[config.mk]
export PLATFORM = ihp-sg13g2
export DESIGN_NAME = perceptron_trainer
export DESIGN_NICKNAME = d
export VERILOG_FILES = /design/src/rtl/perceptron_trainer_pkg.sv /design/src/rtl/trainer_sample_mem.sv /design/src/rtl/perceptron_trainer.sv
export SDC_FILE = /design/constraint.sdc
export NUM_CORES = 1
export LEC_CHECK = 0
export BUFFER_PORTS_ARGS = -buffer_cell sg13g2_buf_2
export CAP_MARGIN = 20
export CORE_MARGIN = 18
export CORE_UTILIZATION = 56
export DETAILED_ROUTE_END_ITERATION = 8
export HOLD_SLACK_MARGIN = 0.06
export PLACE_DENSITY = 0.8
export SYNTH_ARGS = -nofsm -noshare
export SYNTH_HDL_FRONTEND = slang
export SYNTH_SLANG_ARGS = --single-unit
export TNS_END_PERCENT = 50
[constraint.sdc]
create_clock -name clk -period 1.85 [get_ports clk]
set_clock_uncertainty 0.2 [all_clocks]
set_input_delay 0.185 -clock clk [delete_from_list [all_inputs] [get_ports clk]]
set_output_delay 0.185 -clock clk [all_outputs]
set_load 0.02 [all_outputs]
[src/rtl/perceptron_trainer_pkg.sv]
// rtl/perceptron_trainer_pkg.sv - shared types and widths for the perceptron training sequencer
package perceptron_trainer_pkg;

    localparam int IN1_W   = 4;
    localparam int IN2_W   = 4;
    localparam int IN3_W   = 7;
    localparam int IDX_W   = 4;   // sample index, up to 16 samples
    localparam int CNT_W   = 5;   // sample count, 0..16
    localparam int EPOCH_W = 8;
    localparam int ERR_W   = 5;

    typedef enum logic [2:0] {
        ST_IDLE,
        ST_PRESENT,
        ST_CHECK,
        ST_EPOCH_END,
        ST_DONE
    } trainer_state_t;

    typedef struct packed {
        logic [IN1_W-1:0] in1;
        logic [IN2_W-1:0] in2;
        logic [IN3_W-1:0] in3;
        logic             desired;
    } trainer_sample_t;

    // Address width for a memory of the given depth; never narrower than one bit.
    function automatic int mem_addr_w(input int depth);
        return (depth > 1) ? $clog2(depth) : 1;
    endfunction

endpackage

[src/rtl/trainer_sample_mem.sv]
// rtl/trainer_sample_mem.sv - sample register file, one write port, one asynchronous read port
module trainer_sample_mem
    import perceptron_trainer_pkg::*;
#(
    parameter int DEPTH = 8,
    parameter int AW    = mem_addr_w(DEPTH)
) (
    input  logic            clk,
    input  logic            we,
    input  logic [AW-1:0]   waddr,
    input  trainer_sample_t wdata,
    input  logic [AW-1:0]   raddr,
    output trainer_sample_t rdata
);

    // Sized to a power of two so every address value selects a real entry.
    trainer_sample_t mem_q [0:(1<<AW)-1];

    // Write port; contents are don't-care after reset, so no reset is applied.
    always_ff @(posedge clk) begin
        if (we) begin
            mem_q[waddr] <= wdata;
        end
    end

    assign rdata = mem_q[raddr];

endmodule

[src/rtl/perceptron_trainer.sv]
// rtl/perceptron_trainer.sv - training sequencer feeding labelled samples to a perceptron; TRAINER_STATS_EN adds run statistics
module perceptron_trainer
    import perceptron_trainer_pkg::*;
#(
    parameter int NUM_SAMPLES   = 8,
    parameter int MAX_EPOCHS    = 64,
    parameter int SETTLE_CYCLES = 2
) (
    input  logic               clk,
    input  logic               reset,
    input  logic               load_valid,
    output logic               load_ready,
    input  logic [IN1_W-1:0]   load_in1,
    input  logic [IN2_W-1:0]   load_in2,
    input  logic [IN3_W-1:0]   load_in3,
    input  logic               load_desired,
    input  logic               clear_samples,
    input  logic               start,
    output logic [IN1_W-1:0]   in1,
    output logic [IN2_W-1:0]   in2,
    output logic [IN3_W-1:0]   in3,
    output logic               desired_out,
    input  logic               perc_out,
    output logic               busy,
    output logic               done,
    output logic               converged,
    output logic [EPOCH_W-1:0] epoch_count,
    output logic [ERR_W-1:0]   error_count
`ifdef TRAINER_STATS_EN
    ,
    output logic [15:0]        total_errors,
    output logic [ERR_W-1:0]   last_epoch_errors
`endif
);

    localparam int                 ADDR_W        = mem_addr_w(NUM_SAMPLES);
    localparam int                 HOLD_W        = $clog2(SETTLE_CYCLES);
    localparam logic [CNT_W-1:0]   NUM_SAMPLES_C = CNT_W'(NUM_SAMPLES);
    localparam logic [EPOCH_W-1:0] MAX_EPOCHS_C  = EPOCH_W'(MAX_EPOCHS);
    localparam logic [HOLD_W-1:0]  HOLD_LAST_C   = HOLD_W'(SETTLE_CYCLES - 1);
    localparam logic [ERR_W-1:0]   ERR_MAX_C     = '1;

    trainer_state_t     state_q;
    logic [CNT_W-1:0]   sample_count_q;
    logic [IDX_W-1:0]   idx_q;
    logic [HOLD_W-1:0]  hold_q;
    trainer_sample_t    sample_q;
    logic               busy_q;
    logic               done_q;
    logic               converged_q;
    logic [EPOCH_W-1:0] epoch_q;
    logic [ERR_W-1:0]   err_q;
`ifdef TRAINER_STATS_EN
    logic [15:0]        total_q;
    logic [ERR_W-1:0]   last_err_q;
`endif

    logic               idle_or_done;
    logic               mem_we;
    logic               start_fire;
    logic               mismatch;
    logic               last_sample;
    logic [EPOCH_W-1:0] epoch_next;
    logic [ADDR_W-1:0]  rd_addr;
    trainer_sample_t    wr_sample;
    trainer_sample_t    rd_sample;

    assign idle_or_done = (state_q == ST_IDLE) || (state_q == ST_DONE);
    assign load_ready   = idle_or_done && (sample_count_q < NUM_SAMPLES_C);
    // A clear in the same cycle drops the load and blocks a start, so a run never sees an empty memory.
    assign mem_we       = load_valid && load_ready && !clear_samples;
    assign start_fire   = idle_or_done && start && !clear_samples && (sample_count_q != '0);
    assign mismatch     = (perc_out != sample_q.desired);
    assign last_sample  = ({1'b0, idx_q} == (sample_count_q - CNT_W'(1)));
    assign epoch_next   = epoch_q + EPOCH_W'(1);
    // Read address is the sample about to be presented: the next one from CHECK, otherwise sample 0.
    assign rd_addr      = (state_q == ST_CHECK) ? (idx_q[ADDR_W-1:0] + ADDR_W'(1)) : '0;
    assign wr_sample    = '{in1: load_in1, in2: load_in2, in3: load_in3, desired: load_desired};

    trainer_sample_mem #(
        .DEPTH (NUM_SAMPLES),
        .AW    (ADDR_W)
    ) u_mem (
        .clk   (clk),
        .we    (mem_we),
        .waddr (sample_count_q[ADDR_W-1:0]),
        .wdata (wr_sample),
        .raddr (rd_addr),
        .rdata (rd_sample)
    );

    // Training FSM with sample loading, presentation, checking and epoch accounting.
    always_ff @(posedge clk or negedge reset) begin
        if (!reset) begin
            state_q        <= ST_IDLE;
            sample_count_q <= '0;
            idx_q          <= '0;
            hold_q         <= '0;
            sample_q       <= '0;
            busy_q         <= 1'b0;
            done_q         <= 1'b0;
            converged_q    <= 1'b0;
            epoch_q        <= '0;
            err_q          <= '0;
`ifdef TRAINER_STATS_EN
            total_q        <= '0;
            last_err_q     <= '0;
`endif
        end else begin
            unique case (state_q)
                ST_IDLE, ST_DONE: begin
                    if (clear_samples) begin
                        sample_count_q <= '0;
                    end else if (mem_we) begin
                        sample_count_q <= sample_count_q + CNT_W'(1);
                    end
                    if (start_fire) begin
                        state_q     <= ST_PRESENT;
                        idx_q       <= '0;
                        hold_q      <= '0;
                        sample_q    <= rd_sample;
                        busy_q      <= 1'b1;
                        done_q      <= 1'b0;
                        converged_q <= 1'b0;
                        epoch_q     <= '0;
                        err_q       <= '0;
`ifdef TRAINER_STATS_EN
                        total_q     <= '0;
`endif
                    end
                end
                ST_PRESENT: begin
                    if (hold_q == HOLD_LAST_C) begin
                        state_q <= ST_CHECK;
                    end else begin
                        hold_q <= hold_q + HOLD_W'(1);
                    end
                end
                ST_CHECK: begin
                    if (mismatch) begin
                        if (err_q != ERR_MAX_C) begin
                            err_q <= err_q + ERR_W'(1);
                        end
`ifdef TRAINER_STATS_EN
                        if (total_q != 16'hFFFF) begin
                            total_q <= total_q + 16'd1;
                        end
`endif
                    end
                    if (last_sample) begin
                        state_q <= ST_EPOCH_END;
                    end else begin
                        idx_q    <= idx_q + IDX_W'(1);
                        hold_q   <= '0;
                        sample_q <= rd_sample;
                        state_q  <= ST_PRESENT;
                    end
                end
                ST_EPOCH_END: begin
`ifdef TRAINER_STATS_EN
                    last_err_q <= err_q;
`endif
                    if (err_q == '0) begin
                        state_q     <= ST_DONE;
                        busy_q      <= 1'b0;
                        done_q      <= 1'b1;
                        converged_q <= 1'b1;
                    end else begin
                        epoch_q <= epoch_next;
                        if (epoch_next == MAX_EPOCHS_C) begin
                            state_q     <= ST_DONE;
                            busy_q      <= 1'b0;
                            done_q      <= 1'b1;
                            converged_q <= 1'b0;
                        end else begin
                            err_q    <= '0;
                            idx_q    <= '0;
                            hold_q   <= '0;
                            sample_q <= rd_sample;
                            state_q  <= ST_PRESENT;
                        end
                    end
                end
                default: state_q <= ST_IDLE;
            endcase
        end
    end

    assign in1         = sample_q.in1;
    assign in2         = sample_q.in2;
    assign in3         = sample_q.in3;
    assign desired_out = sample_q.desired;
    assign busy        = busy_q;
    assign done        = done_q;
    assign converged   = converged_q;
    assign epoch_count = epoch_q;
    assign error_count = err_q;
`ifdef TRAINER_STATS_EN
    assign total_errors      = total_q;
    assign last_epoch_errors = last_err_q;
`endif

endmodule

==> results of run 1 <==
[layout make-up]
type	count	area [um^2]
fill	1139	8500
sequential	173	8480
inverter	9	50.8
multi-input combinational	351	5750
clock buffer	49	1500
tie	128	929
timing repair buffer	131	1410
clock inverter	13	70.8
[per-layer routing]
metal	global-route usage, %	share of wire [%]	vias to the layer above
Metal5	0	0	-
Metal4	0.297	3.1	0
Metal3	13.4	42	122
Metal2	22.4	55	2419
Metal1	-	-	2672
[logic make-up (layout without fill, tap and decap cells)]
family	count (synthesis)	after routing	synth area share, %
simple gates	93	93	5.79
flops	173	173	55.7
compound gates	53	53	3.54
buf+inv	66	202	6.53
mux	195	195	27.4
other cells	1	128	0.0477
xor+xnor	10	10	0.954
[flip-flops by register name, summed over array words and instances (netlist names), 3 cells and up]
name,count
u_mem.mem_q,128
epoch_count,8
in3,7
error_count,5
sample_count_q,5
idx_q,4
in1,4
in2,4
state_q,3
[power groups by stage]
| stage | clock network (mW) | logic, mW | registers (mW) |
|---|---|---|---|
| after floorplan | 0 | 2.02 | 7.27 |
| after global placement | 0 | 2.47 | 7.27 |
| after detailed placement | 0 | 2.55 | 7.33 |
| after CTS | 3.84 | 2.60 | 7.30 |
| after global routing | 4.02 | 2.85 | 7.39 |
| final | 3.82 | 2.63 | 7.29 |
[final timing paths]
kind / from / end / slack [ps] / depth (start not counted)
min: in3[1] / in3[1] / 110 / 1
max: state_q[1] / u_mem.mem_q[1][14] / 110 / 8
min reg2reg: in3[1] / in3[1] / 110 / 1
min in group asynchronous: reset / state_q[0] / 240 / 2
max reg2reg: state_q[1] / u_mem.mem_q[1][14] / 110 / 8
max in group asynchronous: reset / error_count[4] / 780 / 4
[cells in the mapped netlist]
cell type  count  area [um^2]
nand2b_2       2         29.0
nand2_2        1         10.9
inv_2          1         7.26
nand3_1       12          109
nand3b_1       3         38.1
and3_1         2         25.4
nor4_1         1         10.9
buf_1         21          152
nor3_1         2         18.1
mux2_1       163         2960
inv_1          8         43.5
a21oi_1       14          127
nand4_1        4         43.5
a221oi_1       1         14.5
a21oi_2        1         14.5
or3_1          1         12.7
o21ai_1       23          209
tiehi          1         7.26
nor2_2         6         65.3
and4_1         1         14.5
or2_1          3         27.2
or4_1          1         14.5
nand2b_1       9         81.6
xor2_1         3         43.5
xnor2_1        7          102
nor2b_1        4         36.3
buf_2          4         36.3
nand2_1       20          145
nor2b_2        3         38.1
mux4_1        32         1220
nor2_1        12         87.1
a21o_1        12          152
dfrbpq_1     173         8480
nor4_2         1         21.8
and2_1         4         36.3
buf_4         12          174
a22oi_1        2         21.7
buf_8         15          354
buf_16         5          227
nor3_2         1         16.3
[timing repair]
action	4_1_cts	5_1_grt
resized for setup	0	6
hold endpoints to repair	143	0
hold buffers	22	0
endpoints found under the setup margin	0	33
setup buffers	0	2
==> flow_summary.json, run 1 <==
{
  "die_h_um": 201,
  "drtAntennaViolNets": 0,
  "tns_ps": 0,
  "cts_max_path_buffers": 3,
  "synth-seq-cells": 173,
  "final.min_clock_period_ps": 1740,
  "swShare_pct": 20.8,
  "design_area_mm2": 0.0182,
  "drc": 0,
  "placedCellCount": 768,
  "die_w_um": 201,
  "violations": "max-fanout violations",
  "grt_antenna_before_repair": 0,
  "htreeDepth": 5,
  "dp_hpwl_um": 18300,
  "path_delay_family": "simple AND/OR/NAND/NOR gates",
  "rows": 43,
  "final_cells": 854,
  "wl_metal3_um": 10900,
  "final_cell_mix": "173 x dfrbpq_1, 163 x mux2_1, 128 x tiehi",
  "avgViaCountPerCell": 6.10,
  "clock_latency_ps": 380,
  "grt_max_degree": 17,
  "ys_types": 40,
  "worstMarginPinSlew_ps": 298,
  "dieArea_mm2": 0.0403,
  "initial_core_util_pct": 57.0,
  "drv_fanout": 1,
  "p_clk_share_pct": 27.8,
  "timing_hold_violations_final": 0,
  "cts_tree": "done",
  "root_buffer": "buf_8",
  "grt_pass1_vias": 5674,
  "dp_slack_ps": 52.8,
  "dr.pass1.iters": 5,
  "post-route-util_pct": 68.2,
  "synth_area_mm2": 0.0152,
  "nWellTaps": 0,
  "syn_avg_cell_area_um2": 25.8,
  "report.final.setup_viol": 0,
  "crit_path_top_delay_cell": "dfrbpq_1",
  "clkTransAtPathRegs_ps": 30,
  "grtUsageTotal_pct": 8.79,
  "drive_gt1_share_pct": 16.6,
  "p_comb_share_pct": 19.1,
  "area_growth_pct": 19.5,
  "n_antenna_cell": 0,
  "gp_congestion": 0.460,
  "power.total_mw": 13.7,
  "final_common_cell": "dfrbpq_1",
  "arrival_ps": 1790,
  "seq_area_frac_synth_pct": 55.7,
  "wl_per_cell_um": 30.6,
  "syn_inst": 591,
  "critical_path_buf_inv_count": 2,
  "seqPwrFrac_pct": 53.1,
  "max_freq_mhz": 574,
  "cp_max_fo": 7,
  "nNetsFinal": 865,
  "cts_made_buffers": 49,
  "p_leak_nw": 676,
  "fp.coreArea_mm2": 0.0267,
  "status": "finished with violations",
  "cp_common_cell": "buf_1",
  "io_pins": 55,
  "routed_wl_um": 26100,
  "path_cells": "or2_1 > nor2b_2 > nand3_1 > buf_1 > nand2b_2 > nor2_2 > buf_1 > mux2_1",
  "postPlaceCellArea_mm2": 0.0162,
  "drt_iter0_markers": 242,
  "grt_pass1_wl_um": 40500,
  "internal_power_mw": 10.9,
  "slew_violations": 0,
  "io_buffers": 54,
  "yosysWarnings": 1,
  "power.switching_mw": 2.85,
  "finalWorstSetupSlack_ps": 107,
  "clock_sinks": 173,
  "dr_wl_metal4_um": 817,
  "hold_slack_ps": 115,
  "crit_required_ps": 1890,
  "crit_path_end_kind": "flop",
  "grt_overflow_total": 0,
  "crit_type": "flop to flop",
  "pwr_density_cell_mw_per_mm2": 756,
  "period_share_pct": 94.2,
  "min_path_type": "flop to flop",
  "critPathMaxStageDelay_ps": 230,
  "ir_worst_vdd_uv": 10300,
  "maxCapViolCount": 0,
  "wl_metal2_um": 14400,
  "vias": 5213,
  "crit_path_start_kind": "flop",
  "max_slew_margin_pct": 88.1
}
No activity file was read; power rests on OpenSTA's default activity.
==> run 2, diff against run 1 <==
Settings changed: CORE_MARGIN 18 to not set.
Clock period 1.85 ns to 1.8 ns, I/O delays scaled along.
==> flow_summary.json, run 2 (synthesized netlist as in run 1, its figures left out) <==
{
  "status": "finished with violations",
  "violations": "max-fanout violations",
  "dieArea_mm2": 0.0399,
  "post-route-util_pct": 68.3,
  "maxCapViolCount": 0,
  "die_w_um": 200,
  "p_leak_nw": 675,
  "dp_hpwl_um": 18400,
  "grt_overflow_total": 0,
  "cts_max_path_buffers": 3,
  "cp_common_cell": "mux2_1",
  "rows": 43,
  "critPathMaxStageDelay_ps": 250,
  "max_slew_margin_pct": 85.9,
  "clkTransAtPathRegs_ps": 30,
  "crit_path_start_kind": "flop",
  "ir_worst_vdd_uv": 19600,
  "grt_max_degree": 17,
  "min_path_type": "flop to flop",
  "arrival_ps": 1760,
  "gp_congestion": 0.463,
  "max_freq_mhz": 586,
  "wl_per_cell_um": 29.9,
  "dr.pass1.iters": 6,
  "final_cell_mix": "173 x dfrbpq_1, 163 x mux2_1, 128 x tiehi",
  "drv_fanout": 1,
  "nWellTaps": 0,
  "crit_type": "flop to flop",
  "avgViaCountPerCell": 6.03,
  "final_common_cell": "dfrbpq_1",
  "cp_max_fo": 7,
  "cts_made_buffers": 49,
  "nNetsFinal": 875,
  "crit_path_top_delay_cell": "mux4_1",
  "die_h_um": 200,
  "period_share_pct": 94.8,
  "rsz0062_at_grt": "true",
  "path_cells": "nand2b_2 > nand2b_1 > nor2_1 > buf_8 > buf_2 > mux4_1 > mux2_1 > mux2_1",
  "multi_input_area_mm2": 0.00574,
  "min_from": "sample_count_q[4]",
  "drive_gt1_share_pct": 16.9,
  "worstMarginPinSlew_ps": 354,
  "n_fill_cell": 1136,
  "htreeDepth": 5,
  "timing_hold_violations_final": 0,
  "grt_pass1_wl_um": 40300,
  "seq_area_mm2": 0.00848,
  "final_cells": 864,
  "largest_reg_flops": 128,
  "placedCellCount": 778,
  "grt_pass1_vias": 5646,
  "routed_wl_um": 25800,
  "n_antenna_cell": 0,
  "clock_latency_ps": 380,
  "crit_required_ps": 1860,
  "initial_core_util_pct": 57.0,
  "max_flop_register": "u_mem.mem_q",
  "pwr_density_cell_mw_per_mm2": 774,
  "clock_sinks": 173,
  "root_buffer": "buf_8",
  "grtUsageTotal_pct": 8.85,
  "final.min_clock_period_ps": 1710,
  "area_growth_pct": 19.7,
  "startpoint": "state_q[0]",
  "cts_tree": "done",
  "vias": 5207,
  "grt_antenna_before_repair": 0,
  "fp.coreArea_mm2": 0.0267,
  "report.final.setup_viol": 0,
  "slew_violations": 0,
  "r2r-start": "state_q[0]",
  "io_buffers": 54,
  "io_pins": 55,
  "drc": 0,
  "critical_path_buf_inv_count": 2,
  "drt_iter0_markers": 241,
  "drtAntennaViolNets": 0,
  "path_delay_family": "multiplexers",
  "crit_path_end_kind": "flop"
}
## run 2: cell types whose count changed in the layout (fill, tap and decap cells not counted)
cell,change
nor2_1,+2
nor2_2,-2
buf_2,+10
buf_1,+5
buf_8,-1
buf_4,-3
dlygate4sd3_1,-1
## run 2: area by class of cell
cell class / instances / share of cell area [%]
clock buffers: 49 / 8.25
clock inverters: 13 / 0.388
inverters: 9 / 0.279
multi-input cells: 351 / 31.5
flip-flops and latches: 173 / 46.5
tie cells: 128 / 5.10
repair buffers: 141 / 7.96
## run 2: final timing paths
kind                                      to  depth (start not counted)  slack [ps]
hold reg to reg            sample_count_q[4]                          1          90
setup reg to reg                      in1[1]                          8          90
hold / removal             sample_count_q[4]                          1          90
min in group asynchronous  sample_count_q[3]                          2         220
max in group asynchronous     epoch_count[4]                          4         610
setup / recovery                      in1[1]                          8          90
## run 2: what timing repair did
item / CTS / global route
setup buffers: 0 / 3
hold buffers: 21 / 0
hold endpoints to repair: 144 / 0
endpoints found under the setup margin: 0 / 18
resized for setup: 0 / 3
## run 2: where the power goes
group / internal (mW) / switching [mW]
Sequential: 6.97 / 0.491
Clock: 2.66 / 1.25
Combinational: 1.57 / 1.16
Total: 11.2 / 2.90
## run 2: stage by stage
stage	hold WS (ps)	power (mW)	setup WS [ps]	instance area, um^2	TNS, ps
after CTS	89.4	14.1	82.7	18200	0
after global routing	102	14.6	-2.82	18200	-6.54
after detailed placement	80.3	10.2	115	16300	0
after global placement	85.1	10.1	120	16300	0
final	89.1	14.1	93.6	18200	0
after floorplan	69.0	9.55	205	16100	0
## run 2: layer usage
| layer | up-vias | routed length, um | GRT usage, % |
|---|---|---|---|
| Metal1 | 2698 | - | - |
| Metal2 | 2411 | 14300 | 22.8 |
| Metal3 | 98 | 11000 | 13.5 |
| Metal4 | 0 | 568 | 0.0555 |
| Metal5 | - | 0 | 0 |
==> run 3, diff against run 2 <==
Settings changed: CORE_UTILIZATION 56 to 54, PLACE_DENSITY 0.8 to 0.81.
Clock period 1.8 ns to 1.5 ns, I/O delays scaled along.
==> flow_summary.json, run 3 (synthesized netlist as in run 1, its figures left out) <==
{
  "wl_metal3_um": 11400,
  "n_antenna_cell": 0,
  "dieArea_mm2": 0.0412,
  "dr_wl_metal4_um": 1120,
  "cts_tree": "done",
  "avgViaCountPerCell": 6.14,
  "dp_hpwl_um": 18700,
  "rsz0062_at_grt": "true",
  "p_leak_nw": 714,
  "design_area_mm2": 0.0193,
  "grtUsageTotal_pct": 8.96,
  "post-route-util_pct": 69.3,
  "max_flop_register": "u_mem.mem_q",
  "grt_antenna_before_repair": 0,
  "die_w_um": 203,
  "grt_max_degree": 17,
  "violations": "max-fanout violations, negative setup slack",
  "clkTransAtPathRegs_ps": 30,
  "max_freq_mhz": 602,
  "clock_sinks": 173,
  "arrival_ps": 1710,
  "drtAntennaViolNets": 0,
  "finalWorstSetupSlack_ps": -161,
  "crit_required_ps": 1550,
  "io_pins": 55,
  "drc": 0,
  "maxUsedRoutingLayer": "Metal4",
  "placedCellCount": 818,
  "final_cells": 924,
  "nWellTaps": 0,
  "routed_wl_um": 28500,
  "rows": 44,
  "dr.pass1.iters": 5,
  "pwr_density_cell_mw_per_mm2": 909,
  "crit_type": "flop to flop",
  "grt_overflow_total": 0,
  "root_buffer": "buf_8",
  "final_common_cell": "dfrbpq_1",
  "cp_max_fo": 8,
  "period_share_pct": 111,
  "worstMarginPinSlew_ps": 313,
  "fp.coreArea_mm2": 0.0279,
  "gp_congestion": 0.487,
  "final_cell_mix": "168 x dfrbpq_1, 163 x mux2_1, 128 x tiehi",
  "cts_max_path_buffers": 3,
  "min_path_type": "flop to flop",
  "die_h_um": 203,
  "final.min_clock_period_ps": 1660,
  "clock_latency_ps": 380,
  "crit_path_end_kind": "flop",
  "area_growth_pct": 26.9,
  "htreeDepth": 5,
  "crit_path_start_kind": "flop",
  "nNetsFinal": 935,
  "ir_worst_vdd_uv": 8970,
  "drt_iter0_markers": 263,
  "grt_pass1_vias": 5906,
  "drv_fanout": 1,
  "postPlaceCellArea_mm2": 0.0168,
  "wl_per_cell_um": 30.9,
  "drive_gt1_share_pct": 20.9,
  "grt_pass1_wl_um": 42200,
  "cts_made_buffers": 49,
  "status": "finished with violations",
  "initial_core_util_pct": 54.6,
  "maxCapViolCount": 0,
  "power.total_mw": 17.6,
  "io_buffers": 54,
  "vias": 5675,
  "slew_violations": 0,
  "max_slew_margin_pct": 87.5,
  "timing_hold_violations_final": 0,
  "wl_metal2_um": 16000,
  "largest_reg_flops": 128,
  "report.final.setup_viol": 130
}
-- run 3: cell types whose count changed in the layout (fill, tap and decap cells not counted), moves of 4 or more --
cell      delta
buf_1       +26
buf_8       +26
buf_4        +7
dfrbpq_1     -5
dfrbpq_2     +5
buf_16       +4
-- run 3: worst paths after layout --
check                      slack, ps         startpoint          to  depth (start not counted)
max                             -160  sample_count_q[2]      in3[0]                          9
min                              100               busy        busy                          2
max reg2reg                     -160  sample_count_q[2]      in3[0]                          9
min reg2reg                      100               busy        busy                          2
max in group asynchronous        500              reset      in3[0]                          3
min in group asynchronous        220              reset  state_q[1]                          2
-- run 3: layer usage --
metal,GRT usage [%],vias up
Metal5,0,-
Metal4,0.292,0
Metal3,12.8,175
Metal2,24.1,2674
Metal1,-,2826
-- run 3: critical path, cell delays in order, from the launching register on --
cell and delay [ps]:
dfrbpq_2 200, buf_8 80, xnor2_1 120, xnor2_1 140, o21ai_1 130, nand3b_1 150
nand4_1 90, buf_4 160, buf_16 100, mux2_1 160
-- run 3: power breakdown --
part           total [mW]  internal, mW  switching (mW)
logic                3.90          2.28            1.62
registers            8.95          8.37           0.578
clock network        4.72          3.19            1.53
-- run 3: layout make-up --
type / instances / area [um^2]
inverter: 9 / 50.8
clock buffer: 49 / 1500
tie: 128 / 929
timing repair buffer: 201 / 2510
sequential: 173 / 8480
fill: 1114 / 8540
clock inverter: 13 / 70.8
multi-input combinational: 351 / 5770
-- run 3: through the flow --
step                      TNS (ps)  worst slack, ps  hold WS [ps]
after floorplan              -4100            -83.6          47.0
after global routing        -14460             -232           124
after global placement       -1640            -64.3          87.2
after detailed placement     -3410            -93.7          93.8
after CTS                     -348            -39.8           103
final                        -7180             -161           101
-- run 3: what timing repair did --
action	CTS	global route
gates resized for setup	26	34
setup buffers	15	14
pin swaps	7	12
endpoints found under the hold margin	156	0
endpoints found under the setup margin	119	155
hold buffers	21	0
